### config.mk
export PLATFORM = asap7
export DESIGN_NAME = float_to_fixed
export DESIGN_NICKNAME = d
export VERILOG_FILES = /design/src/rtl/float_to_fixed_pkg.sv /design/src/rtl/float_to_fixed_align.sv /design/src/rtl/float_to_fixed.sv
export SDC_FILE = /design/constraint.sdc
export NUM_CORES = 1
export LEC_CHECK = 0
export BUFFER_PORTS_ARGS = -buffer_cell BUFx4_ASAP7_75t_R
export CAP_MARGIN = 20
export CORE_MARGIN = 1.2
export CORE_UTILIZATION = 50
export CORNER = BC
export CTS_BUF_LIST = BUFx8_ASAP7_75t_R
export DETAILED_ROUTE_END_ITERATION = 6
export GPL_TIMING_DRIVEN = 1
export PLACE_DENSITY = 0.69
export SYNTH_ARGS = -nofsm -noshare
export SYNTH_HDL_FRONTEND = slang
export SYNTH_HIERARCHICAL = 1
export SYNTH_MINIMUM_KEEP_SIZE = 0
export SYNTH_SLANG_ARGS = --single-unit
### constraint.sdc
# times in ps, capacitances in fF
create_clock -name clk -period 1630 [get_ports clk]
set_input_delay 163 -clock clk [delete_from_list [all_inputs] [get_ports clk]]
set_output_delay 163 -clock clk [all_outputs]
set_load 1 [all_outputs]
### src/rtl/float_to_fixed_pkg.sv
// float_to_fixed_pkg: shared defaults, float field layout and input class
// encoding for the float_to_fixed converter.
package float_to_fixed_pkg;

    localparam int DEF_FIXED_WIDTH = 12;
    localparam int DEF_FRAC_WIDTH  = 0;
    localparam int DEF_EXP_WIDTH   = 8;
    localparam int DEF_MANT_WIDTH  = 23;
    localparam int DEF_BIAS        = (1 << (DEF_EXP_WIDTH - 1)) - 1;

    // Field view of a float at the default widths
    typedef struct packed {
        logic                      sign;
        logic [DEF_EXP_WIDTH-1:0]  exp;
        logic [DEF_MANT_WIDTH-1:0] mant;
    } float_t;

    // Input class; denormals fold into CLS_ZERO since both flush to 0
    typedef enum logic [1:0] {
        CLS_NORM,
        CLS_ZERO,
        CLS_INF,
        CLS_NAN
    } cls_e;

endpackage

### src/rtl/float_to_fixed_align.sv
// float_to_fixed_align: combinational barrel shifter. Scales the mantissa
// (hidden bit included) by 2^sh and returns the integer magnitude, the
// half-LSB guard bit and the OR of everything below it (sticky).
// Only meaningful for sh in [-MANT_WIDTH-1, FIXED_WIDTH-1-MANT_WIDTH]; the
// caller routes anything outside that window to the zero/saturate paths.
module float_to_fixed_align
    import float_to_fixed_pkg::*;
#(
    parameter int FIXED_WIDTH = DEF_FIXED_WIDTH,
    parameter int MANT_WIDTH  = DEF_MANT_WIDTH
) (
    input  logic [MANT_WIDTH:0]    mant,
    input  logic signed [31:0]     sh,
    output logic [FIXED_WIDTH-1:0] mag,
    output logic                   guard,
    output logic                   sticky
);

    // Mantissa is parked FIXED_WIDTH+1 bits up so a single right shift
    // covers both the left- and right-shift cases of sh.
    localparam int XW = MANT_WIDTH + FIXED_WIDTH + 2;

    logic [XW-1:0] x;
    logic [XW-1:0] y;
    int            rs;
    logic          unused_hi;

    // Right-shift the parked mantissa; bits that fall off feed sticky
    always_comb begin
        x      = {mant, {(FIXED_WIDTH + 1){1'b0}}};
        rs     = FIXED_WIDTH - sh;
        y      = x >> rs;
        mag    = y[FIXED_WIDTH:1];
        guard  = y[0];
        sticky = ((y << rs) != x);
    end

    // Above-range bits are always zero inside the legal shift window
    assign unused_hi = |y[XW-1:FIXED_WIDTH+1];

endmodule

### src/rtl/float_to_fixed.sv
// float_to_fixed: IEEE-754 float to signed fixed-point, 3-stage pipeline
// (unpack/classify, align, sign/saturate) with a common clock enable.
// Define FLOAT_TO_FIXED_ROUND_EN for round-to-nearest, ties away from zero;
// otherwise the result truncates toward zero.
module float_to_fixed
    import float_to_fixed_pkg::*;
#(
    parameter int FIXED_WIDTH = DEF_FIXED_WIDTH,
    parameter int FRAC_WIDTH  = DEF_FRAC_WIDTH,
    parameter int EXP_WIDTH   = DEF_EXP_WIDTH,
    parameter int MANT_WIDTH  = DEF_MANT_WIDTH
) (
    input  logic                            clk,
    input  logic                            rst,
    input  logic                            en,
    input  logic [EXP_WIDTH+MANT_WIDTH:0]   a,
    output logic [FIXED_WIDTH-1:0]          q
);

    localparam int BIAS = (1 << (EXP_WIDTH - 1)) - 1;
    localparam logic [FIXED_WIDTH-1:0] Q_MAX = {1'b0, {(FIXED_WIDTH - 1){1'b1}}};
    localparam logic [FIXED_WIDTH-1:0] Q_MIN = {1'b1, {(FIXED_WIDTH - 1){1'b0}}};
    localparam logic [FIXED_WIDTH:0]   HALF  = {2'b01, {(FIXED_WIDTH - 1){1'b0}}};

    typedef struct packed {
        logic                    sign;
        logic [EXP_WIDTH+1:0]    e;      // unbiased exponent, two's complement
        logic [MANT_WIDTH:0]     mant;   // hidden bit included
        cls_e                    cls;
        logic                    ovf;    // magnitude certainly >= 2^FIXED_WIDTH
        logic                    under;  // magnitude certainly < 0.5 LSB
    } s1_t;

    typedef struct packed {
        logic                    sign;
        logic                    sat;
        logic [FIXED_WIDTH-1:0]  mag;
        logic                    guard;
        logic                    sticky;
    } s2_t;

    s1_t s1_d, s1_r;
    s2_t s2_d, s2_r;

    logic [EXP_WIDTH-1:0]  a_exp;
    logic [MANT_WIDTH-1:0] a_mant;
    int                    p_d;

    assign a_exp  = a[EXP_WIDTH+MANT_WIDTH-1 -: EXP_WIDTH];
    assign a_mant = a[MANT_WIDTH-1:0];

    // Stage 1: unpack fields and classify. p_d is the power of two of the
    // leading mantissa bit in output-LSB units; p_d >= FIXED_WIDTH can never
    // fit, so it bypasses the shifter entirely.
    always_comb begin
        s1_d       = '0;
        p_d        = int'(a_exp) - BIAS + FRAC_WIDTH;
        s1_d.sign  = a[EXP_WIDTH+MANT_WIDTH];
        s1_d.e     = (EXP_WIDTH + 2)'(int'(a_exp) - BIAS);
        s1_d.mant  = {1'b1, a_mant};
        if (a_exp == '1)
            s1_d.cls = (a_mant != '0) ? CLS_NAN : CLS_INF;
        else if (a_exp == '0)
            s1_d.cls = CLS_ZERO;
        else
            s1_d.cls = CLS_NORM;
        s1_d.ovf   = (p_d >= FIXED_WIDTH);
        s1_d.under = (p_d < -1);
    end

    logic signed [31:0]     sh;
    logic [FIXED_WIDTH-1:0] al_mag;
    logic                   al_guard;
    logic                   al_sticky;

    assign sh = 32'($signed(s1_r.e)) + FRAC_WIDTH - MANT_WIDTH;

    float_to_fixed_align #(
        .FIXED_WIDTH (FIXED_WIDTH),
        .MANT_WIDTH  (MANT_WIDTH)
    ) u_align (
        .mant   (s1_r.mant),
        .sh     (sh),
        .mag    (al_mag),
        .guard  (al_guard),
        .sticky (al_sticky)
    );

    // Stage 2: pick shifter result, or force the zero / saturate outcome
    always_comb begin
        s2_d      = '0;
        s2_d.sign = s1_r.sign;
        unique case (s1_r.cls)
            CLS_INF:  s2_d.sat = 1'b1;
            CLS_NORM: begin
                if (s1_r.ovf) begin
                    s2_d.sat = 1'b1;
                end else if (!s1_r.under) begin
                    s2_d.mag    = al_mag;
                    s2_d.guard  = al_guard;
                    s2_d.sticky = al_sticky;
                end
            end
            default: ;  // zero, denormal, NaN: magnitude stays 0
        endcase
    end

    logic [FIXED_WIDTH:0]   rmag;
    logic [FIXED_WIDTH-1:0] q_d;
    logic                   unused_rnd;

    // Ties go away from zero, so the guard bit alone decides the increment;
    // sticky only separates an exact tie from above-half, which round alike.
    assign unused_rnd = s2_r.sticky ^ s2_r.guard;

    // Stage 3: optional rounding, then apply sign and clamp
    always_comb begin
        q_d = '0;
`ifdef FLOAT_TO_FIXED_ROUND_EN
        rmag = {1'b0, s2_r.mag} + {{FIXED_WIDTH{1'b0}}, s2_r.guard};
`else
        rmag = {1'b0, s2_r.mag};
`endif
        if (s2_r.sat)
            q_d = s2_r.sign ? Q_MIN : Q_MAX;
        else if (s2_r.sign)
            q_d = (rmag > HALF) ? Q_MIN : (~rmag[FIXED_WIDTH-1:0] + FIXED_WIDTH'(1));
        else
            q_d = (rmag >= HALF) ? Q_MAX : rmag[FIXED_WIDTH-1:0];
    end

    // Pipeline registers: reset flushes everything, en=0 stalls all stages
    always_ff @(posedge clk) begin
        if (rst) begin
            s1_r <= '0;
            s2_r <= '0;
            q    <= '0;
        end else if (en) begin
            s1_r <= s1_d;
            s2_r <= s2_d;
            q    <= q_d;
        end
    end

endmodule

### asap7_excerpts/config.mk
# From asap7/config.mk (excerpt)
# The design's config.mk overrides what is set with ?=.
export DONT_USE_CELLS          = *x1p*_ASAP7* *xp*_ASAP7*
export DONT_USE_CELLS          += SDF* ICG*
export IO_PLACER_H             ?= M4
export IO_PLACER_V             ?= M5
export PLACE_DENSITY ?= 0.60
export MIN_ROUTING_LAYER       ?= M2
export MIN_CLK_ROUTING_LAYER   ?= M4
export MAX_ROUTING_LAYER       ?= M7
### asap7_excerpts/tech.lef
# From asap7/lef/asap7_tech_1x_201209.lef (excerpt)
LAYER M2
  TYPE ROUTING ;
  DIRECTION HORIZONTAL ;
  WIDTH 0.018 ;
  PITCH 0.045 0.036 ;
END M2
LAYER M3
  TYPE ROUTING ;
  DIRECTION VERTICAL ;
  PITCH 0.036 ;
  WIDTH 0.018 ;
END M3
LAYER M4
  TYPE ROUTING ;
  DIRECTION HORIZONTAL ;
  PITCH 0.048 ;
  WIDTH 0.024 ;
END M4
LAYER M5
  TYPE ROUTING ;
  DIRECTION VERTICAL ;
  PITCH 0.048 ;
  WIDTH 0.024 ;
END M5
LAYER M6
  TYPE ROUTING ;
  DIRECTION HORIZONTAL ;
  PITCH 0.064 ;
  WIDTH 0.032 ;
END M6
LAYER M7
  TYPE ROUTING ;
  DIRECTION VERTICAL ;
  PITCH 0.064 ;
  WIDTH 0.032 ;
  TYPE ROUTING ;
  DIRECTION VERTICAL ;
END M7
# From asap7/lef/asap7sc7p5t_28_R_1x_220121a.lef (excerpt)
SITE asap7sc7p5t
  CLASS CORE ;
  SIZE 0.054 BY 0.270 ;
END asap7sc7p5t
### asap7_excerpts/setRC.tcl
# From asap7/setRC.tcl (excerpt)
# kohm/um and fF/um, for estimates until the routed wires are extracted.
set_layer_rc -layer M2 -resistance 4.62311E-02 -capacitance 1.84542E-01
set_layer_rc -layer M3 -resistance 3.63251E-02 -capacitance 1.53955E-01
set_layer_rc -layer M4 -resistance 2.03083E-02 -capacitance 1.89434E-01
set_layer_rc -layer M5 -resistance 1.93005E-02 -capacitance 1.71593E-01
set_layer_rc -layer M6 -resistance 1.18619E-02 -capacitance 1.76146E-01
set_layer_rc -layer M7 -resistance 1.25311E-02 -capacitance 1.47030E-01
set_wire_rc -signal -resistance 3.23151E-02 -capacitance 1.73323E-01
set_wire_rc -clock -resistance 5.13971E-02 -capacitance 1.44549E-01
### asap7_excerpts/cells.lib
/* Parts of the Liberty data used for synthesis and timing (excerpt, values as in the source). It
   holds, for a selection of cell families, the type with the most instances after synthesis. It
   also covers part of the worst setup path after synthesis. Delay tables are given for some arcs of
   that path, cut to the rows and columns near its slews and loads. All files have the units and
   conditions of the first. Everything else is left out. */
/* asap7/lib/NLDM/asap7sc7p5t_AO_RVT_FF_nldm_211120.lib.gz */
library (asap7sc7p5t_AO_RVT_FF_nldm_211120) {
  delay_model : table_lookup;
  capacitive_load_unit (1,ff);
  leakage_power_unit : "1pW";
  time_unit : "1ps";
  voltage_unit : "1V";
  nom_temperature : 0;
  nom_voltage : 0.77;
  operating_conditions (PVT_0P77V_0C) {
    process : 1;
    temperature : 0;
    voltage : 0.77;
  }
  lu_table_template (delay_template_7x7_x1) {
    variable_1 : input_net_transition;
    variable_2 : total_output_net_capacitance;
  }
  cell (AO21x1_ASAP7_75t_R) {
    area : 0.08748;
    leakage_power () {
      value : 82.0151;
    }
    pin (Y) {
      direction : output;
      function : "(A1 * A2) + (B)";
      timing () {
        related_pin : "A2";
        timing_sense : positive_unate;
        timing_type : combinational;
        cell_fall (delay_template_7x7_x1) {
          index_1 ("10, 20, 40");
          index_2 ("23.04, 46.08");
          values ( \
            "67.7302, 120.902", \
            "70.4115, 123.585", \
            "74.4034, 127.569" \
          );
        }
      }
    }
    pin (A1) {
      direction : input;
      capacitance : 0.620008;
    }
    pin (A2) {
      direction : input;
      capacitance : 0.634173;
    }
    pin (B) {
      direction : input;
      capacitance : 0.634463;
    }
  }
}
/* asap7/lib/NLDM/asap7sc7p5t_INVBUF_RVT_FF_nldm_220122.lib.gz */
library (asap7sc7p5t_INVBUF_RVT_FF_nldm_211120) {
  cell (BUFx2_ASAP7_75t_R) {
    area : 0.0729;
    leakage_power () {
      value : 86.9786;
    }
    pin (Y) {
      direction : output;
      function : "A";
    }
    pin (A) {
      direction : input;
      capacitance : 0.577042;
    }
  }
  cell (INVx1_ASAP7_75t_R) {
    area : 0.04374;
    leakage_power () {
      value : 32.6162;
    }
    pin (Y) {
      direction : output;
      function : "!A";
    }
    pin (A) {
      direction : input;
      capacitance : 0.683716;
    }
  }
}
/* asap7/lib/NLDM/asap7sc7p5t_OA_RVT_FF_nldm_211120.lib.gz */
library (asap7sc7p5t_OA_RVT_FF_nldm_211120) {
  cell (OA21x2_ASAP7_75t_R) {
    area : 0.10206;
    leakage_power () {
      value : 118.393;
    }
    pin (Y) {
      direction : output;
      function : "(A1 * B) + (A2 * B)";
    }
    pin (A1) {
      direction : input;
      capacitance : 0.618357;
    }
    pin (A2) {
      direction : input;
      capacitance : 0.64849;
    }
    pin (B) {
      direction : input;
      capacitance : 0.636321;
    }
  }
}
/* asap7/lib/NLDM/asap7sc7p5t_SIMPLE_RVT_FF_nldm_211120.lib.gz */
library (asap7sc7p5t_SIMPLE_RVT_FF_nldm_250407) {
  lu_table_template (delay_template_7x7) {
    variable_1 : input_net_transition;
    variable_2 : total_output_net_capacitance;
  }
  cell (AND2x2_ASAP7_75t_R) {
    area : 0.08748;
    cell_leakage_power : 91.3895;
    leakage_power () {
      value : 91.3895;
    }
    pin (Y) {
      direction : output;
      function : "(A * B)";
    }
    pin (A) {
      direction : input;
      capacitance : 0.565527;
    }
    pin (B) {
      direction : input;
      capacitance : 0.577011;
    }
  }
  cell (AND3x1_ASAP7_75t_R) {
    area : 0.08748;
    pin (Y) {
      direction : output;
      function : "(A * B * C)";
      timing () {
        related_pin : "A";
        timing_sense : positive_unate;
        timing_type : combinational;
        cell_rise (delay_template_7x7) {
          index_1 ("20, 40");
          index_2 ("1.44, 2.88");
          values ( \
            "22.4517, 26.9087", \
            "25.891, 30.4629" \
          );
        }
      }
    }
    pin (A) {
      direction : input;
      capacitance : 0.653322;
    }
    pin (B) {
      direction : input;
      capacitance : 0.612447;
    }
    pin (C) {
      direction : input;
      capacitance : 0.645417;
    }
  }
  cell (OR4x1_ASAP7_75t_R) {
    area : 0.10206;
    pin (Y) {
      direction : output;
      function : "(A) + (B) + (C) + (D)";
      timing () {
        related_pin : "C";
        timing_sense : positive_unate;
        timing_type : combinational;
        cell_fall (delay_template_7x7) {
          index_1 ("20, 40");
          index_2 ("0.72, 1.44, 2.88");
          values ( \
            "27.6714, 30.5369, 35.2469", \
            "30.6466, 33.6204, 38.3894" \
          );
        }
      }
    }
    pin (A) {
      direction : input;
      capacitance : 0.65693;
    }
    pin (B) {
      direction : input;
      capacitance : 0.613645;
    }
    pin (C) {
      direction : input;
      capacitance : 0.612334;
    }
    pin (D) {
      direction : input;
      capacitance : 0.630443;
    }
  }
  cell (XNOR2x2_ASAP7_75t_R) {
    area : 0.16038;
    pin (Y) {
      direction : output;
      function : "(A * B) + (!A * !B)";
      timing () {
        related_pin : "B";
        timing_sense : non_unate;
        timing_type : combinational;
        cell_rise (delay_template_7x7) {
          index_1 ("5, 10, 20");
          index_2 ("1.44, 2.88");
          values ( \
            "20.2804, 22.5535", \
            "21.748, 24.0141", \
            "24.3823, 26.647" \
          );
        }
      }
    }
    pin (A) {
      direction : input;
      capacitance : 1.08224;
    }
    pin (B) {
      direction : input;
      capacitance : 1.01434;
    }
  }
}
# ---- Word-level counts from Yosys, hierarchy flattened
# Index checks and enable logic that the tools add are counted.
dict set report word_totals {
  register_bits 64
  in_bits 35
  word_cells 40
}
dict set report classes {
  n_addsub 4
  magnitude_cmp 4
  n_eq_ne 3
  shifts 2
  n_mux 13
  bitwise 1
  reduce_logical 3
}
# cell count
set ops {}
lappend ops {{$mux W12} 5}
lappend ops {{$mux W14} 3}
lappend ops {{$ne A37 B37 Y1} 1}
lappend ops {{$shl A37 B32 Y37} 1}
lappend ops {{$shr A37 B32 Y37} 1}
lappend ops {{$reduce_bool A23 Y1} 1}
lappend ops {{$add A12 B1 Y12 const B} 1}
lappend ops {{$ge A12 B12 Y1 const B} 1}
lappend ops {{$gt A12 B12 Y1 const B} 1}
lappend ops {{$not A12 Y12} 1}
lappend ops {{$sub A5 B10 Y11 const A} 1}
lappend ops {{$sub A9 B6 Y10 const B} 1}
lappend ops {{$ge A9 B5 Y1 const B} 1}
lappend ops {{$lt A9 B1 Y1 const B} 1}
lappend ops {{$sub A8 B7 Y9 const B} 1}
lappend ops {{$eq A8 B8 Y1 const B} 1}
lappend ops {{$logic_not A8 Y1} 1}
lappend ops {{$mux W1} 3}
lappend ops {{$eq A2 B2 Y1 const B} 1}
lappend ops {{$logic_not A2 Y1} 1}
lappend ops {{$mux W2} 1}
lappend ops {{$pmux W1 S2} 1}

# ---- Depth between registers and ports, before layout
dict set report depth {
  depth_word 8
  depth_mapped 19
  mapped_depth_nobuf 15
}

# ---- Cells and area by module
# The synthesis kept the hierarchy.
# mod n_inst cells_per_inst area_per_inst_um2 seq_area_each_um2
set by_module_without_submodules {}
lappend by_module_without_submodules {float_to_fixed_align 1 1027 102.920 0.000}
lappend by_module_without_submodules {float_to_fixed 1 380 49.047 18.662}

# ---- Worst setup path before layout
# Ideal clock, no wire load.
dict set report synth_timing {
  kind {register to register}
  startpoint {register s1_r[28] in the netlist's numbering}
  endpoint {register s2_r (netlist bit rmag[2])}
  arrival_time_ps 618.3
  required_time_ps 1615.0
  setup_slack_ps 996.7
  path_stages_with_launch 18
  n_path_buf 4
  period_less_slack_ps 633.3
  cell_sequence {DFFHQNx1 -> OA31x2 -> OA211x2 -> AO21x1 -> OR5x1 -> OR3x1 -> OR4x1 -> XNOR2x2 -> AND4x1 -> BUFx2 -> AND3x1 -> BUFx6f -> BUFx4f -> BUFx2 -> AO32x1 -> AO32x1 -> AO22x1 -> AND2x2}
}
dict set report synth_between {
  elab_chain_len 6
}
# item line_no
set synth_rtl {}
lappend synth_rtl {{start: declaration} float_to_fixed.sv:42} ;# s1_t s1_d, s1_r;
lappend synth_rtl {{start signal: assignment} float_to_fixed.sv:135} ;# s1_r <= '0;
lappend synth_rtl {{start signal: assignment} float_to_fixed.sv:139} ;# s1_r <= s1_d;
lappend synth_rtl {{$sub A9 B6 Y10} float_to_fixed.sv:76} ;# assign sh = 32'($signed(s1_r.e)) + FRAC_WIDTH - MANT_WIDTH;
lappend synth_rtl {{named net sh[10]} float_to_fixed.sv:71} ;# logic signed [31:0] sh;
lappend synth_rtl {{$sub A5 B10 Y11} float_to_fixed_align.sv:31} ;# rs = FIXED_WIDTH - sh;
lappend synth_rtl {{$shr A37 B32 Y37} float_to_fixed_align.sv:32} ;# y = x >> rs;
lappend synth_rtl {{named net al_mag[2]} float_to_fixed.sv:72} ;# logic [FIXED_WIDTH-1:0] al_mag;
lappend synth_rtl {{$mux W14} float_to_fixed.sv:98} ;# end else if (!s1_r.under) begin
lappend synth_rtl {{$mux W14} float_to_fixed.sv:96} ;# if (s1_r.ovf) begin
lappend synth_rtl {{$mux W14} float_to_fixed.sv:93} ;# unique case (s1_r.cls)
lappend synth_rtl {{end signal: assignment} float_to_fixed.sv:136} ;# s2_r <= '0;
lappend synth_rtl {{end signal: assignment} float_to_fixed.sv:140} ;# s2_r <= s2_d;
lappend synth_rtl {{end: declaration} float_to_fixed.sv:43} ;# s2_t s2_d, s2_r;
# The timed path passes the listed nets, and every way through them passes these cells.
# A chain may end at the register's enable or synchronous reset.

# ---- Final worst setup path
# Same ends and word-level chain as after synthesis.

# ---- Cells and area after synthesis, for the excerpt's cell types
# cell count total_area_um2
set synth_cells_by_type {}
lappend synth_cells_by_type {AND2x2 131 11.460}
lappend synth_cells_by_type {AO21x1 125 10.935}
lappend synth_cells_by_type {BUFx2 118 8.602}
lappend synth_cells_by_type {OA21x2 109 11.125}
lappend synth_cells_by_type {AND3x1 104 9.098}
lappend synth_cells_by_type {INVx1 86 3.762}
lappend synth_cells_by_type {OR4x1 35 3.572}
lappend synth_cells_by_type {XNOR2x2 18 2.887}
lappend synth_cells_by_type {{other types (39)} 681 90.527}
lappend synth_cells_by_type {{all cells} 1407 151.967}

# ---- Cell delays on the worst setup path before layout
# Ideal clock, no wire load.
dict set report synth_path_start {
  kind {register to register}
  launch_clk_at_ps 0.0
}
# cell pins edges in_slew_ps output_load_fF arc_delay_ps out_arrival_ps
set synth_arcs {}
lappend synth_arcs {DFFHQNx1 {CLK to QN} {rise to fall} 0.0 6.26 50.2 50.2}
lappend synth_arcs {OA31x2 {A1 to Y} {fall to fall} 40.5 2.22 23.6 73.8}
lappend synth_arcs {OA211x2 {A2 to Y} {fall to fall} 11.9 2.13 25.5 99.3}
lappend synth_arcs {AO21x1 {A2 to Y} {fall to fall} 13.1 63.97 163.0 262.3}
lappend synth_arcs {OR5x1 {B to Y} {fall to fall} 312.6 4.27 80.6 342.9}
lappend synth_arcs {OR3x1 {B to Y} {fall to fall} 33.8 5.18 37.8 380.7}
lappend synth_arcs {OR4x1 {C to Y} {fall to fall} 30.1 0.92 30.0 410.7}
lappend synth_arcs {XNOR2x2 {B to Y} {fall to rise} 16.0 0.66 22.1 432.8}
lappend synth_arcs {AND4x1 {A to Y} {rise to rise} 12.5 0.58 20.3 453.1}
lappend synth_arcs {BUFx2 {A to Y} {rise to rise} 10.0 6.28 21.5 474.5}
lappend synth_arcs {AND3x1 {A to Y} {rise to rise} 21.5 1.78 23.8 498.3}
lappend synth_arcs {BUFx6f {A to Y} {rise to rise} 15.5 6.71 16.3 514.6}
lappend synth_arcs {BUFx4f {A to Y} {rise to rise} 10.3 5.65 16.1 530.8}
lappend synth_arcs {BUFx2 {A to Y} {rise to rise} 11.6 5.97 21.5 552.3}
lappend synth_arcs {AO32x1 {A1 to Y} {rise to rise} 20.6 0.49 19.8 572.1}
lappend synth_arcs {AO32x1 {B1 to Y} {rise to rise} 8.9 0.44 16.9 589.0}
lappend synth_arcs {AO22x1 {B1 to Y} {rise to rise} 8.5 0.58 15.2 604.2}
lappend synth_arcs {AND2x2 {B to Y} {rise to rise} 8.3 0.62 14.1 618.3}
dict set report synth_capture {
  arrival_time_ps 618.3
  required_time_ps 1615.0
  setup_slack_ps 996.7
}

==> results_dict.tcl <==
set metrics [dict create \
    avgRoutedWirePerCell_um 2.182 \
    overflow 0 \
    crit_fanout 61 \
    grt_pass1_wl_mm 3.076 \
    clock_sinks 64 \
    path_cells "OA31x2, OA211x2, AO21x2, BUFx3, OR4x1, OR4x1, OR4x1, XNOR2x2, AND4x1, AND3x1, AO32x1, AO32x1, AO22x1, AND2x2" \
    path_buf_inv 1 \
    maxCapViolCount 0 \
    hold_violations 0 \
    crit_type "flop to flop" \
    first_global_vias 6488 \
    crit_slowest_cell "DFFHQNx1" \
    placed_area_sq_um 92.51 \
    portBuffers 46 \
    cts_buffer_depth 2 \
    track_usage_pct 8.895 \
    viasPerCell 8.295 \
    rows 49 \
    critPathRequiredTime_ps 1664 \
    path_clk_slew_ps 13 \
    drt_first_pass_iters 4 \
    crit_path_max_incr_delay_ps 108 \
    routed_wl_mm 1.918 \
    netlist_instances 813 \
    end_kind "flop" \
    slew_violations 0 \
    start_util_pct 51.72 \
    hold_path_class "flop to flop" \
    tightest_slew_ps 227.9 \
    fp.coreArea_sq_um 178.6 \
    power_frac_clock_pct 25.7 \
    fin_tns_setup_ps 0 \
    period_minus_slack_ps 604.5 \
    slew_headroom_pct 28.77 \
    power_switching_w 0.00007390 \
    p_leak_nw 60.99 \
    cts-buffers-inserted 9 \
    pwr-share-seq_pct 31.8 \
    fin_crit_sh_pct 37.09 \
    ctsResizeCount 0 \
    postCtsSetupBuffers 0 \
    ant_nets 0 \
    via_count 7291 \
    dieWidth_um 15.99 \
    intPower_w 0.0001321 \
    powerDensity_nw_per_um2 2166 \
    status "complete, no violations" \
    clock_latency_ps 42 \
    cts_hold_buf 0 \
    switching_share_pct 35.86 \
    fin_util_pct 53.28 \
    cts_tree "built" \
    arrival_ps 638 \
    synth_nets 848 \
    drc 0 \
    area_growth_pct 3.014 \
    netlist_area_sq_um 92.38 \
    grt_max_degree 85 \
    timing.hold.ws_ps 43.05 \
    io_pins 47 \
    diodes 0 \
    cts_root_buffer "BUFx8" \
    die_h_um 15.99 \
    cpMostUsedCell "OR4x1" \
    fmax_ghz 1.654 \
    drive_above_1_share_pct 39.69 \
    cp_top_family "simple AND/OR/NAND/NOR gates" \
    irDropWorstVdd_uv 554.0 \
    postLayoutCellArea_sq_um 95.16 \
    yosysWarnings 33 \
    grt_setup_unrepaired "no" \
    post-dp-hpwl_mm 1.418 \
    syn_avg_cell_area_sq_um 0.1136 \
    p_comb_share_pct 42.5 \
    htree_levels 3 \
    routabilityCongestion 0.5580 \
    finClkSkew_ps 2.764 \
    setup_viol 0 \
    dieArea_sq_um 255.7 \
    num-nets-final 811 \
    critPathLaunchType "flop" \
    first_iter_violations 270 \
]
-- cell usage in the layout (no fill, tap or decap), types with 3 or more instances in the layout --
master    count
AND2x2       78
AND3x1       33
AND4x1       18
AND4x2        5
AND5x1        4
AO21x1       55
AO221x1      26
AO22x1       22
AO32x1        9
AOI211x1      4
AOI21x1      17
AOI22x1       3
BUFx4        46
BUFx8         9
DFFHQNx1     64
INVx1        69
NAND2x1      44
NAND3x1       3
NOR2x1       12
NOR3x1        4
OA211x2      61
OA21x2       44
OA31x2        4
OAI21x1      12
OR2x2        16
OR3x1        36
OR4x1        26
OR5x1         8
XNOR2x2      18
XOR2x2        6
-- area by class of cell --
class / instances / area (sq um)
Fill cell: 994 / 83.44
Multi-Input combinational cell: 584 / 63.20
Sequential cell: 64 / 18.66
Timing Repair Buffer: 49 / 5.365
Inverter: 68 / 3.003
Tap cell: 98 / 2.858
Clock buffer: 9 / 1.575
Clock inverter: 7 / 0.4957
-- layer usage --
metal / global-route usage, % / wire [um] / vias to the layer above
M4: 1.973 / 153 / 72
M3: 18.09 / 952 / 417
M1: - / - / 2864
M7: 0 / 0 / -
M5: 2.787 / 70 / 2
M6: 0 / 0 / 0
M2: 20.13 / 740 / 3936
-- flip-flops by register name (all words and copies together), names as in the netlist --
register	flops
rmag	12
s1_r	38
s2_r	2
q	12
-- power by group through the flow --
stage,logic [W],clock network [W],registers (W)
2_1_floorplan,0.0000839,0,0.0000663
3_3_place_gp,0.0000859,0,0.0000673
4_1_cts,0.0000867,0.0000532,0.0000657
3_5_place_dp,0.0000866,0,0.0000674
5_1_grt,0.0000908,0.0000553,0.0000659
6_report,0.0000875,0.0000530,0.0000656
-- final timing paths --
kind	from	to	slack [ps]	cells past startpoint
setup / recovery	s1_r[28]$_SDFFE_PP0P_	rmag[2]$_SDFFE_PP0P_	1025	14
hold / removal	q[0]$_SDFFE_PP0P_	q[0]$_SDFFE_PP0P_	43	1
setup reg to reg	s1_r[28]$_SDFFE_PP0P_	rmag[2]$_SDFFE_PP0P_	1025	14
hold reg to reg	q[0]$_SDFFE_PP0P_	q[0]$_SDFFE_PP0P_	43	1
-- through the flow --
stage | worst slack (ps) | std cells | power [W]
final | 1025 | 879 | 0.0002061
after global routing | 999.9 | 879 | 0.0002120
after CTS | 1030 | 877 | 0.0002056
after detailed placement | 1029 | 861 | 0.0001540
after global placement | 1037 | 861 | 0.0001532
after floorplan | 1018 | 813 | 0.0001503
No activity file was read; power rests on OpenSTA's default activity.
